**config.mk**
```make
export PLATFORM = asap7
export DESIGN_NAME = gray_colorize
export DESIGN_NICKNAME = d
export VERILOG_FILES = /design/src/rtl/gray_colorize_pkg.sv /design/src/rtl/gray_colorize_colormap_lut.sv /design/src/rtl/gray_colorize.sv
export SDC_FILE = /design/constraint.sdc
export NUM_CORES = 1
export LEC_CHECK = 0
export ABC_AREA = 1
export BUFFER_PORTS_ARGS = -buffer_cell BUFx4_ASAP7_75t_R
export CAP_MARGIN = 5
export CELL_PAD_IN_SITES_DETAIL_PLACEMENT = 1
export CELL_PAD_IN_SITES_GLOBAL_PLACEMENT = 1
export CORE_MARGIN = 1
export CORE_UTILIZATION = 46
export CORNER = WC
export DETAILED_ROUTE_END_ITERATION = 6
export PLACE_DENSITY = 0.93
export SLEW_MARGIN = 20
export SYNTH_ARGS = -nofsm -noshare
export SYNTH_HDL_FRONTEND = slang
export SYNTH_HIERARCHICAL = 1
export SYNTH_MINIMUM_KEEP_SIZE = 0
export SYNTH_SLANG_ARGS = --single-unit
export TNS_END_PERCENT = 20
```
**constraint.sdc**
```tcl
# times in ps, capacitances in fF
create_clock -name clk -period 440 [get_ports clk]
set_input_delay 88 -clock clk [delete_from_list [all_inputs] [get_ports clk]]
set_output_delay 88 -clock clk [all_outputs]
set_load 1 [all_outputs]
```
**src/rtl/gray_colorize_pkg.sv**
```systemverilog
// -----------------------------------------------------------------------------
// gray_colorize_pkg
// Shared types and constants for the gray-to-RGB444 re-colouriser.
//   cmap_t      : colour map selector (replicate, heat, inverted, threshold)
//   rgb444_t    : packed {R[3:0], G[3:0], B[3:0]} pixel
//   HEAT_G_OFS  : gray level at which the green heat ramp starts
//   HEAT_B_OFS  : gray level at which the blue heat ramp starts
//   sat_nib()   : clamps an unsigned intermediate to the 4-bit range 0..15
// -----------------------------------------------------------------------------
package gray_colorize_pkg;

    typedef enum logic [1:0] {
        CMAP_GRAY = 2'd0,
        CMAP_HEAT = 2'd1,
        CMAP_INV  = 2'd2,
        CMAP_THR  = 2'd3
    } cmap_t;

    typedef logic [11:0] rgb444_t;

    localparam logic [3:0] HEAT_G_OFS = 4'd5;
    localparam logic [3:0] HEAT_B_OFS = 4'd10;

    // Saturate a wide unsigned value to a colour nibble; never wraps.
    function automatic logic [3:0] sat_nib(input logic [9:0] v);
        logic [3:0] r;
        if (v > 10'd15) begin
            r = 4'd15;
        end else begin
            r = v[3:0];
        end
        return r;
    endfunction

endpackage

```
**src/rtl/gray_colorize_colormap_lut.sv**
```systemverilog
// -----------------------------------------------------------------------------
// colormap_lut
// Purely combinational colour map from a 4-bit gray level to RGB444.
//   gray : gray intensity 0..15
//   mode : colour map select (cmap_t)
//   thr  : threshold level used by CMAP_THR
//   rgb  : resulting {R,G,B} pixel
// Heat-map ramps use a 10-bit intermediate and saturate to 15, so the result
// never wraps for any HEAT_GAIN below 64.
// -----------------------------------------------------------------------------
module colormap_lut
    import gray_colorize_pkg::*;
#(
    parameter int HEAT_GAIN = 3
) (
    input  logic [3:0] gray,
    input  cmap_t      mode,
    input  logic [3:0] thr,
    output rgb444_t    rgb
);

    localparam logic [9:0] GAIN_W = 10'(HEAT_GAIN);

    logic [9:0] g_w_s;
    logic [9:0] r_prod_s;
    logic [9:0] g_prod_s;
    logic [9:0] b_prod_s;
    logic [3:0] heat_r_s;
    logic [3:0] heat_g_s;
    logic [3:0] heat_b_s;
    logic [3:0] inv_s;

    assign g_w_s = {6'd0, gray};

    // Heat-map ramps; the offset subtraction is only used when gray is past
    // the offset, so its wrap-around value for small gray levels is discarded.
    always_comb begin
        r_prod_s = GAIN_W * g_w_s;
        g_prod_s = GAIN_W * (g_w_s - {6'd0, HEAT_G_OFS});
        b_prod_s = GAIN_W * (g_w_s - {6'd0, HEAT_B_OFS});
        heat_r_s = sat_nib(r_prod_s);
        if (gray < HEAT_G_OFS) begin
            heat_g_s = 4'd0;
        end else begin
            heat_g_s = sat_nib(g_prod_s);
        end
        if (gray < HEAT_B_OFS) begin
            heat_b_s = 4'd0;
        end else begin
            heat_b_s = sat_nib(b_prod_s);
        end
        inv_s = 4'd15 - gray;
    end

    // Final colour selection by map.
    always_comb begin
        rgb = 12'h000;
        case (mode)
            CMAP_GRAY: rgb = {gray, gray, gray};
            CMAP_HEAT: rgb = {heat_r_s, heat_g_s, heat_b_s};
            CMAP_INV:  rgb = {inv_s, inv_s, inv_s};
            CMAP_THR: begin
                if (gray >= thr) begin
                    rgb = 12'hFFF;
                end else begin
                    rgb = 12'h000;
                end
            end
            default:   rgb = 12'h000;
        endcase
    end

endmodule

```
**src/rtl/gray_colorize.sv**
```systemverilog
// -----------------------------------------------------------------------------
// gray_colorize
// Streaming re-colouriser: 4-bit gray pixels in, 12-bit RGB444 pixels out,
// two register stages with valid/ready on both sides.
//   clk, rst        : clock, asynchronous active-high reset
//   mode, thr       : colour map and threshold, captured with a start-of-frame
//                     pixel and applied to that pixel and the rest of the frame
//   s_valid/s_ready : input handshake; s_gray, s_sof, s_eol travel with it
//   m_valid/m_ready : output handshake; m_rgb, m_eol travel with it
// S1 holds the gray level, eol and the mode/thr that apply to that pixel.
// The colour map sits between S1 and S2; S2 drives the outputs directly.
// s_ready is combinational from m_ready so a full pipe can shift while the
// downstream accepts, keeping one pixel per clock with no bubbles.
// -----------------------------------------------------------------------------
module gray_colorize
    import gray_colorize_pkg::*;
#(
    parameter int HEAT_GAIN = 3
) (
    input  logic        clk,
    input  logic        rst,
    input  logic [1:0]  mode,
    input  logic [3:0]  thr,
    input  logic        s_valid,
    output logic        s_ready,
    input  logic [3:0]  s_gray,
    input  logic        s_sof,
    input  logic        s_eol,
    output logic        m_valid,
    input  logic        m_ready,
    output logic [11:0] m_rgb,
    output logic        m_eol
);

    // Frame-level mode registers
    cmap_t      mode_q, mode_d;
    logic [3:0] thr_q,  thr_d;

    // Stage 1
    logic       v1_q,    v1_d;
    logic [3:0] g1_q,    g1_d;
    logic       eol1_q,  eol1_d;
    cmap_t      mode1_q, mode1_d;
    logic [3:0] thr1_q,  thr1_d;

    // Stage 2
    logic       v2_q,    v2_d;
    rgb444_t    rgb2_q,  rgb2_d;
    logic       eol2_q,  eol2_d;

    logic       adv1_s;
    logic       adv2_s;
    logic       acc_s;
    cmap_t      mode_eff_s;
    logic [3:0] thr_eff_s;
    rgb444_t    lut_rgb_s;

    // Colour map between S1 and S2.
    colormap_lut #(
        .HEAT_GAIN (HEAT_GAIN)
    ) u_lut (
        .gray (g1_q),
        .mode (mode1_q),
        .thr  (thr1_q),
        .rgb  (lut_rgb_s)
    );

    // Stage advance conditions and input acceptance.
    always_comb begin
        adv2_s = ~v2_q | m_ready;
        adv1_s = ~v1_q | adv2_s;
        acc_s  = s_valid & adv1_s;
    end

    // A start-of-frame pixel uses the mode/thr presented with it; every other
    // pixel uses the values latched at the last start of frame.
    always_comb begin
        mode_d     = mode_q;
        thr_d      = thr_q;
        mode_eff_s = mode_q;
        thr_eff_s  = thr_q;
        if (acc_s && s_sof) begin
            mode_d     = cmap_t'(mode);
            thr_d      = thr;
            mode_eff_s = cmap_t'(mode);
            thr_eff_s  = thr;
        end else begin
            mode_d     = mode_q;
            thr_d      = thr_q;
            mode_eff_s = mode_q;
            thr_eff_s  = thr_q;
        end
    end

    // Stage 1 next state: load on accept, empty when it moves on without refill.
    always_comb begin
        v1_d    = v1_q;
        g1_d    = g1_q;
        eol1_d  = eol1_q;
        mode1_d = mode1_q;
        thr1_d  = thr1_q;
        if (adv1_s) begin
            v1_d = acc_s;
        end else begin
            v1_d = v1_q;
        end
        if (acc_s) begin
            g1_d    = s_gray;
            eol1_d  = s_eol;
            mode1_d = mode_eff_s;
            thr1_d  = thr_eff_s;
        end else begin
            g1_d    = g1_q;
            eol1_d  = eol1_q;
            mode1_d = mode1_q;
            thr1_d  = thr1_q;
        end
    end

    // Stage 2 next state: data only changes when a valid S1 pixel moves in, so
    // outputs hold their value both during stalls and after the pipe drains.
    always_comb begin
        v2_d   = v2_q;
        rgb2_d = rgb2_q;
        eol2_d = eol2_q;
        if (adv2_s) begin
            v2_d = v1_q;
        end else begin
            v2_d = v2_q;
        end
        if (adv2_s && v1_q) begin
            rgb2_d = lut_rgb_s;
            eol2_d = eol1_q;
        end else begin
            rgb2_d = rgb2_q;
            eol2_d = eol2_q;
        end
    end

    // State registers for mode latch and both pipeline stages.
    always_ff @(posedge clk or posedge rst) begin
        if (rst) begin
            mode_q  <= CMAP_GRAY;
            thr_q   <= 4'd0;
            v1_q    <= 1'b0;
            g1_q    <= 4'd0;
            eol1_q  <= 1'b0;
            mode1_q <= CMAP_GRAY;
            thr1_q  <= 4'd0;
            v2_q    <= 1'b0;
            rgb2_q  <= 12'h000;
            eol2_q  <= 1'b0;
        end else begin
            mode_q  <= mode_d;
            thr_q   <= thr_d;
            v1_q    <= v1_d;
            g1_q    <= g1_d;
            eol1_q  <= eol1_d;
            mode1_q <= mode1_d;
            thr1_q  <= thr1_d;
            v2_q    <= v2_d;
            rgb2_q  <= rgb2_d;
            eol2_q  <= eol2_d;
        end
    end

    assign s_ready = adv1_s;
    assign m_valid = v2_q;
    assign m_rgb   = rgb2_q;
    assign m_eol   = eol2_q;

endmodule

```
==> results of run 1 <==
==> metal layers <==
metal  wire length, um  track usage, %
M7                   0               0
M2                 179            12.2
M3                 275            15.4
M5                  14            1.79
M4                  34            2.57
M6                   0               0
==> state kept, by name (all words and copies together), names as in the netlist <==
signal	cells
eol1_q	1
thr_q	4
v1_q	1
m_valid	1
g1_q	4
mode1_q	2
m_rgb	12
mode_q	2
m_eol	1
thr1_q	4
==> kinds of logic (layout without fill, tap and decap cells) <==
logic type	after synthesis	in the layout	share of synthesized area, %
AO/OA/AOI/OAI	56	56	19.6
AND/OR/NAND/NOR	78	78	24.7
flip-flops	32	32	40.7
buffers and inverters	61	97	13.3
XOR/XNOR	3	3	1.61
other	1	32	0.147
==> cells in the mapped netlist (all sizes together) <==
master,instances,area (um^2)
XOR2,1,0.160
INV,52,2.52
AND2,2,0.175
NOR2,21,1.84
NAND3,6,0.962
XNOR2,2,0.321
AO21,21,1.87
DFFASRHQN,32,12.1
NAND2,30,2.74
OAI21,10,1.17
OR3,5,0.437
BUF,9,1.43
OA211,1,0.117
OA21,8,0.816
AND3,14,1.22
AOI21,16,1.87
TIEHI,1,0.0437
==> worst max path at each step <==
stage,startpoint,endpoint,slack [ps],cells after the start
detailed placement,g1_q[1],m_rgb[8],26,9
floorplan,g1_q[3],m_rgb[8],45,9
finish,g1_q[1],m_rgb[9],24,9
global placement,g1_q[1],m_rgb[1],34,7
CTS,v1_q,s_ready,14,3
global route,g1_q[1],m_rgb[9],2,9
==> cells in the final DEF (no fill, tap or decap) <==
cell / instances
AND3x1: 14
INVx2: 5
INVx4: 1
NAND2x2: 2
XNOR2x2: 2
OA211x2: 1
AO21x2: 2
AND2x2: 2
AO21x1: 19
OAI21x1: 10
BUFx2: 11
INVx3: 3
INVx8: 1
BUFx8: 2
NOR2x1: 21
OR3x1: 5
DFFASRHQNx1: 32
TIEHIx1: 32
OA21x2: 8
BUFx4: 30
XOR2x2: 1
NAND2x1: 28
BUFx6f: 1
AOI21x1: 16
NAND3x1: 6
INVx1: 43
==> power groups by stage <==
stage / clock network, uW / registers [uW] / logic (uW)
after floorplan: 0 / 90.0 / 88.6
after global placement: 0 / 90.2 / 113
after detailed placement: 0 / 90.9 / 115
after CTS: 45.8 / 89.0 / 116
after global routing: 47.9 / 89.7 / 122
final: 45.0 / 88.8 / 114
==> final cells by class <==
type / count / area [um^2] / share of cell area, %
Tie cell: 32 / 1.40 / 3.90
Timing Repair Buffer: 37 / 3.65 / 10.2
Tap cell: 58 / 1.69 / 4.71
Clock buffer: 7 / 0.714 / 1.99
Inverter: 52 / 2.55 / 7.11
Sequential cell: 32 / 12.1 / 33.8
Multi-Input combinational cell: 137 / 13.7 / 38.1
Clock inverter: 1 / 0.0729 / 0.203
==> metrics by stage <==
stage	hold WS, ps	power, uW	setup slack [ps]	util [%]
6_report	48.5	248	23.8	57.4
5_1_grt	41.4	259	1.81	57.4
4_1_cts	45.7	251	14.4	57.3
3_5_place_dp	98.5	206	25.5	56.1
3_3_place_gp	95.3	203	34.3	56.1
2_1_floorplan	92.3	179	45.4	-
==> worst reg2reg max path: cells and delay by family, from the launching register on <==
kind | cells | stage delay [ps]
AOI/OAI and AO/OA | 4 | 124
DFF | 1 | 99
and+or+nand+nor | 3 | 86
buffers and inverters | 2 | 83
==> impl_metrics.tcl, run 1 <==
set metrics [dict create \
    cts.clk_slew.worst_paths_ps 44 \
    insertedDiodeCount 0 \
    p_sw_uw 89.6 \
    avgRoutedWirePerCell_um 1.42 \
    placed_cell_area_um2 35.1 \
    ir_drop_v 0.00184 \
    n_fill_cell 480 \
    yosysWarnings 33 \
    hold_start "s_gray[1]" \
    num_vias 1964 \
    hold_path_depth 2 \
    dr.pass1.iters 2 \
    gp_congestion 0.503 \
    h-tree-depth 2 \
    finalInstanceArea_um2 35.9 \
    cp_slowest_cell "DFFASRHQNx1" \
    drv_cap 0 \
    crit_type "reg2reg" \
    netSwitchingFraction_pct 36.1 \
    leakagePower_uw 0.323 \
    setup_violations 0 \
    grt_max_degree 33 \
    required_ps 491 \
    drtIter0Drc 33 \
    die_h_um 10.1 \
    areaGrowthSynthToFinish_pct 20.4 \
    clock_power_share_pct 18.1 \
    max_freq_ghz 2.40 \
    rows 29 \
    initial_core_util_pct 47.6 \
    slew_headroom_pct 33.7 \
    path_delay_family "compound AO/OA/AOI/OAI gates" \
    grt_pass1_vias 2023 \
    syn_area_um2 29.8 \
    die-area_um2 101 \
    critPathMaxFanout 9 \
    status "finished, final reports clean" \
    p_per_area_mw_per_mm2 6910 \
    final.min_clock_period_ps 416 \
    finalSetupTns_ps 0 \
    reg2reg_to "m_rgb[9]" \
    arrival_ps 467 \
    hold_path_class "in2reg" \
    seqPwrFrac_pct 35.8 \
    clock_path_buffers 2 \
    core_um2 62.6 \
    seq_area_frac_synth_pct 40.7 \
    layout-drive-gt1-share_pct 24.2 \
    clkSinkCount 32 \
    r2r_cells 9 \
    place_hpwl_um 414 \
    tightest_slew_ps 212 \
    min_to "g1_q[1]" \
    path_buf_inv 2 \
    clk_latency_ps 76 \
    cts_root_buffer "BUFx2" \
    grt_pass1_wl_um 867 \
    fin_skew_ps 7.83 \
    cts_hold_buf 0 \
    grtUsageTotal_pct 6.65 \
    cp-start-kind "register" \
    routed_wl_um 504 \
    netlist-cell-type-count 27 \
    max_stage_delay_ps 99 \
    p_int_uw 158 \
    numCtsBuffers 5 \
    drc_errors 0 \
    via_per_inst 5.52 \
    hold_viol_final 0 \
    io_pins 31 \
    die_w_um 10.1 \
    timing.final.crit_share_pct 94.6 \
    comb_power_share_pct 46.1 \
    syn_inst 231 \
    endpoint_kind "register" \
    path_cells "INVx1, INVx8, NAND2x1, AOI21x1, OAI21x1, AOI21x1, NAND2x1, AND3x1, AO21x1" \
    final_cells 356 \
    fin_nets 313 \
    io_buffers 30 \
    cts_setup_buffers 0 \
    ys_ff_latch 32 \
    r2r-start "g1_q[1]" \
    grt_setup_unrepaired "false" \
    ant_nets 0 \
    cts_resized 0 \
    rrSetupSlack_ps 24 \
    syn_avg_cell_area_um2 0.129 \
    placedCellCount 348 \
    slew_viol_final 0 \
    cts_tree "built" \
    grt_overflow_total 0 \
]
Power figures use the tool's default switching activity.
==> run 2: changes to the inputs <==
--- a/config.mk
+++ b/config.mk
@@ -8,10 +8,8 @@
 export ABC_AREA = 1
 export BUFFER_PORTS_ARGS = -buffer_cell BUFx4_ASAP7_75t_R
 export CAP_MARGIN = 5
-export CELL_PAD_IN_SITES_DETAIL_PLACEMENT = 1
-export CELL_PAD_IN_SITES_GLOBAL_PLACEMENT = 1
 export CORE_MARGIN = 1
-export CORE_UTILIZATION = 46
+export CORE_UTILIZATION = 58
 export CORNER = WC
 export DETAILED_ROUTE_END_ITERATION = 6
 export PLACE_DENSITY = 0.93
==> constraint.sdc (replaced) <==
# times in ps, capacitances in fF
create_clock -name clk -period 440 [get_ports clk]
set_input_delay 132 -clock clk [delete_from_list [all_inputs] [get_ports clk]]
set_output_delay 132 -clock clk [all_outputs]
set_load 1 [all_outputs]
==> run 2 against run 1 <==
Effect of this change:
- setup slack lost 14 ps
- design area shrank 0.69%
- sequential power is essentially flat
- clock-buffer cell count is the same
==> impl_metrics.tcl, run 2 (synthesis gave the netlist of run 1 again) <==
set metrics [dict create \
    cp_slowest_cell "DFFASRHQNx1" \
    timing.final.crit_share_pct 97.9 \
    max_freq_ghz 2.32 \
    cts.clk_slew.worst_paths_ps 46 \
    r2r-start "g1_q[2]" \
    endpoint_kind "output port" \
    grt_setup_unrepaired "true" \
    drv_cap 0 \
    final_cell_mix "42 x INVx1, 32 x DFFASRHQNx1, 32 x TIEHIx1" \
    required_ps 308 \
    grtUsageTotal_pct 7.24 \
    routed_wl_um 448 \
    ir_drop_v 0.00150 \
    multi_input_area_um2 13.7 \
    cts_tree "built" \
    cts_setup_buffers 0 \
    fin_skew_ps 9.17 \
    core_um2 50.0 \
    path_buf_inv 1 \
    clock_path_buffers 2 \
    num_vias 1922 \
    rows 26 \
    path_cells "NOR2x1, NAND2x1, BUFx4" \
    grt_overflow_total 0 \
    grt_pass1_wl_um 803 \
    m3_length_um 241 \
    die_h_um 9.17 \
    p_per_area_mw_per_mm2 6830 \
    status "finished, final reports clean" \
    rrSetupSlack_ps 15 \
    avgRoutedWirePerCell_um 1.28 \
    tightest_slew_ps 204 \
    final.min_clock_period_ps 431 \
    via_per_inst 5.49 \
    regArea_um2 12.1 \
    slew_viol_final 0 \
    wl_m2_um 162 \
    grt_pass1_vias 1919 \
    clkSinkCount 32 \
    io_pins 31 \
    drtIter0Drc 47 \
    max_stage_delay_ps 118 \
    path_delay_family "flip-flops" \
    grt_max_degree 33 \
    hold_viol_final 0 \
    slew_headroom_pct 36.2 \
    crit_type "reg2out" \
    clk_latency_ps 77 \
    leakagePower_uw 0.322 \
    largest_reg_flops 12 \
    n_fill_cell 258 \
    final_common_cell "INVx1" \
    ant_nets 0 \
    gp_congestion 0.507 \
    io_buffers 30 \
    place_hpwl_um 374 \
    insertedDiodeCount 0 \
    hold_path_class "in2reg" \
    dr.pass1.iters 4 \
    arrival_ps 299 \
    finalSetupTns_ps 0 \
    h-tree-depth 2 \
    p_total_uw 243 \
    cp-start-kind "register" \
    hold_start "s_gray[0]" \
    areaGrowthSynthToFinish_pct 19.6 \
    initial_core_util_pct 59.6 \
    drc_errors 0 \
    critPathMaxFanout 2 \
    whs_ps 92.3 \
    setup_violations 0 \
    layout-drive-gt1-share_pct 24.5 \
    die_w_um 9.17 \
    wl_m4_um 32 \
    cts_root_buffer "BUFx2" \
    critPathLaunch "m_valid" \
    die-area_um2 84.1 \
    numCtsBuffers 5 \
    fin_nets 313 \
]
-- run 2: cell count changes in the layout (fill, tap and decap cells not counted) --
cell	previous run	this run
BUFx10	0	1
BUFx2	11	12
BUFx8	2	0
INVx1	43	42
INVx2	5	7
INVx3	3	2
-- run 2: repair_timing --
| action | 4_1_cts | 5_1_grt |
|---|---|---|
| gates resized for setup | 0 | 1 |
| endpoints found under the setup margin | 0 | 11 |
| hold endpoints to repair | 0 | 0 |
| hold buffers | 0 | 0 |
-- run 2: layout make-up --
type,count,share of cell area [%]
Inverter,52,7.16
Clock inverter,1,0.204
Tap cell,52,4.25
Timing Repair Buffer,37,10.2
Multi-Input combinational cell,137,38.4
Sequential cell,32,34.0
Clock buffer,7,1.80
Tie cell,32,3.93
-- run 2: metal layers --
layer / track usage [%] / vias up / part of all wire, %
M1: - / 812 / -
M2: 14.7 / 1014 / 36
M3: 15.5 / 82 / 54
M4: 2.59 / 14 / 7.1
M5: 2.40 / 0 / 2.7
M6: 0 / 0 / 0
M7: 0 / - / 0
-- run 2: power breakdown --
group / switching (uW) / internal, uW / total (uW)
sequential: 6.18 / 82.5 / 88.8
combinational: 59.4 / 53.8 / 113
clock: 22.2 / 18.9 / 41.1
-- run 2: path summary, 6_finish.rpt --
check                      cells after the start    endpoint
setup / recovery                               3     s_ready
hold / removal                                 2     g1_q[0]
setup reg to reg                               9    m_rgb[4]
hold reg to reg                                3   thr1_q[2]
max in group asynchronous                      2     g1_q[1]
min in group asynchronous                      2  mode1_q[1]
-- run 2: metrics by stage --
step | setup slack, ps | utilization [%] | cells | cell area [um^2]
final | 9.39 | 71.2 | 350 | 35.6
after global routing | -3.50 | 71.2 | 350 | 35.6
after CTS | 7.70 | 71.2 | 350 | 35.6
after detailed placement | 18.8 | 69.8 | 342 | 34.9
after global placement | 27.4 | 69.8 | 342 | 34.9
after floorplan | 45.4 | - | 262 | 31.2
==> run 3: changes to the inputs <==
--- a/config.mk
+++ b/config.mk
@@ -13,6 +13,7 @@
 export CORNER = WC
 export DETAILED_ROUTE_END_ITERATION = 6
 export PLACE_DENSITY = 0.93
+export REMOVE_ABC_BUFFERS = 1
 export SLEW_MARGIN = 20
 export SYNTH_ARGS = -nofsm -noshare
 export SYNTH_HDL_FRONTEND = slang
==> run 3 against run 2 <==
Effect of this change:
- worst hold slack lost 1.0 ps
- combinational power is essentially flat
- critical path type unchanged
- register-to-register slack gained 11 ps
==> impl_metrics.tcl, run 3 (synthesis gave the netlist of run 1 again) <==
set metrics [dict create \
    die-area_um2 84.1 \
    drtIter0Drc 21 \
    gp_congestion 0.516 \
    cts_tree "built" \
    tightest_slew_ps 210 \
    num_vias 1844 \
    path_cells "NOR2x1, NAND2x1, BUFx4" \
    cp-start-kind "register" \
    cts_hold_buf 0 \
    via_per_inst 5.25 \
    p_total_uw 241 \
    final_cell_mix "42 x INVx1, 32 x DFFASRHQNx1, 32 x TIEHIx1" \
    clock_power_share_pct 16.6 \
    rows 26 \
    endpoint_kind "output port" \
    io_buffers 30 \
    areaGrowthSynthToFinish_pct 19.8 \
    grt_pass1_wl_um 742 \
    timing.final.crit_share_pct 96.6 \
    cp_slowest_cell "DFFASRHQNx1" \
    final_common_cell "INVx1" \
    multi_input_area_um2 13.7 \
    seqPwrFrac_pct 36.8 \
    routed_wl_um 414 \
    m3_length_um 224 \
    wl_m2_um 151 \
    ir_drop_v 0.00163 \
    netSwitchingFraction_pct 36.0 \
    cts_root_buffer "BUFx2" \
    h-tree-depth 2 \
    clock_path_buffers 2 \
    p_int_uw 154 \
    die_w_um 9.17 \
    insertedDiodeCount 0 \
    io_pins 31 \
    p_sw_uw 86.7 \
    crit_type "reg2out" \
    hold_viol_final 0 \
    place_hpwl_um 350 \
    cts.clk_slew.worst_paths_ps 49 \
    slew_viol_final 0 \
    largest_reg_flops 12 \
    leakagePower_uw 0.322 \
    slew_headroom_pct 34.4 \
    clkSinkCount 32 \
    whs_ps 91.3 \
    clk_latency_ps 76 \
    regArea_um2 12.1 \
    core_um2 50.0 \
    grtUsageTotal_pct 6.69 \
    max_freq_ghz 2.35 \
    setup_violations 0 \
    final.min_clock_period_ps 425 \
    hold_path_class "in2reg" \
    n_fill_cell 255 \
    fin_nets 314 \
    required_ps 308 \
    ant_nets 0 \
    wl_m4_um 26 \
    grt_setup_unrepaired "false" \
    status "finished, final reports clean" \
    max_stage_delay_ps 116 \
    drc_errors 0 \
    drv_cap 0 \
    grt_pass1_vias 1868 \
    grt_max_degree 33 \
    arrival_ps 293 \
    comb_power_share_pct 46.6 \
    numCtsBuffers 5 \
    layout-drive-gt1-share_pct 24.7 \
    fin_skew_ps 8.61 \
    critPathMaxFanout 2 \
    p_per_area_mw_per_mm2 6750 \
    die_h_um 9.17 \
    avgRoutedWirePerCell_um 1.18 \
    initial_core_util_pct 59.6 \
    dr.pass1.iters 2 \
    grt_overflow_total 0 \
]
==> run 3: cell count changes in the layout (fill, tap and decap cells not counted) <==
cell,change
BUFx10,-1
BUFx2,+1
BUFx8,+1
INVx3,-1
INVx4,+1
==> run 3: repair_timing <==
item,CTS,global route
resized for setup,0,1
setup buffers,0,0
endpoints found under the setup margin,0,4
==> run 3: worst max-delay path: cells and delay by family (launching register included) <==
kind	cells	cell delay [ps]
buffers and inverters	1	44
AND/OR/NAND/NOR	2	59
flip-flops	1	116
==> run 3: layout make-up <==
class                      count  area share [%]
multi-input combinational    137            38.3
sequential                    32            34.0
timing repair buffer          38            10.4
inverter                      52            7.15
tap                           52            4.25
tie                           32            3.92
clock buffer                   7            1.71
clock inverter                 1           0.245
==> run 3: power by group through the flow <==
stage	sequential, uW	combinational [uW]	clock [uW]
3_5_place_dp	90.8	113	0
6_report	88.8	112	40.0
4_1_cts	88.9	113	40.7
3_3_place_gp	90.3	112	0
5_1_grt	89.6	119	42.2
2_1_floorplan	90.0	83.1	0
==> run 3: metal layers <==
| layer | GRT usage, % | share of wire (%) |
|---|---|---|
| M5 | 2.25 | 2.7 |
| M6 | 0 | 0 |
| M3 | 14.6 | 54 |
| M2 | 13.0 | 36 |
| M7 | 0 | 0 |
| M4 | 2.49 | 6.3 |
==> run 3: path summary, 6_finish.rpt <==
check,startpoint,to,slack (ps),depth (start not counted)
max,m_valid,s_ready,15,3
min,s_gray[2],g1_q[2],91,2
max reg2reg,g1_q[0],m_rgb[1],26,7
min reg2reg,v1_q,m_valid,94,1
max in group asynchronous,rst,m_rgb[10],274,2
min in group asynchronous,rst,mode_q[1],111,2
==> run 3: through the flow <==
step	cell area (um^2)	util, %	cells	worst slack, ps	setup TNS (ps)
finish	35.7	71.4	351	15.1	0
global route	35.7	71.4	351	3.14	0
CTS	35.7	71.3	351	12.0	0
detailed placement	35.0	69.9	343	21.6	0
global placement	35.0	69.9	343	28.6	0
floorplan	29.7	-	253	-32.9	-263
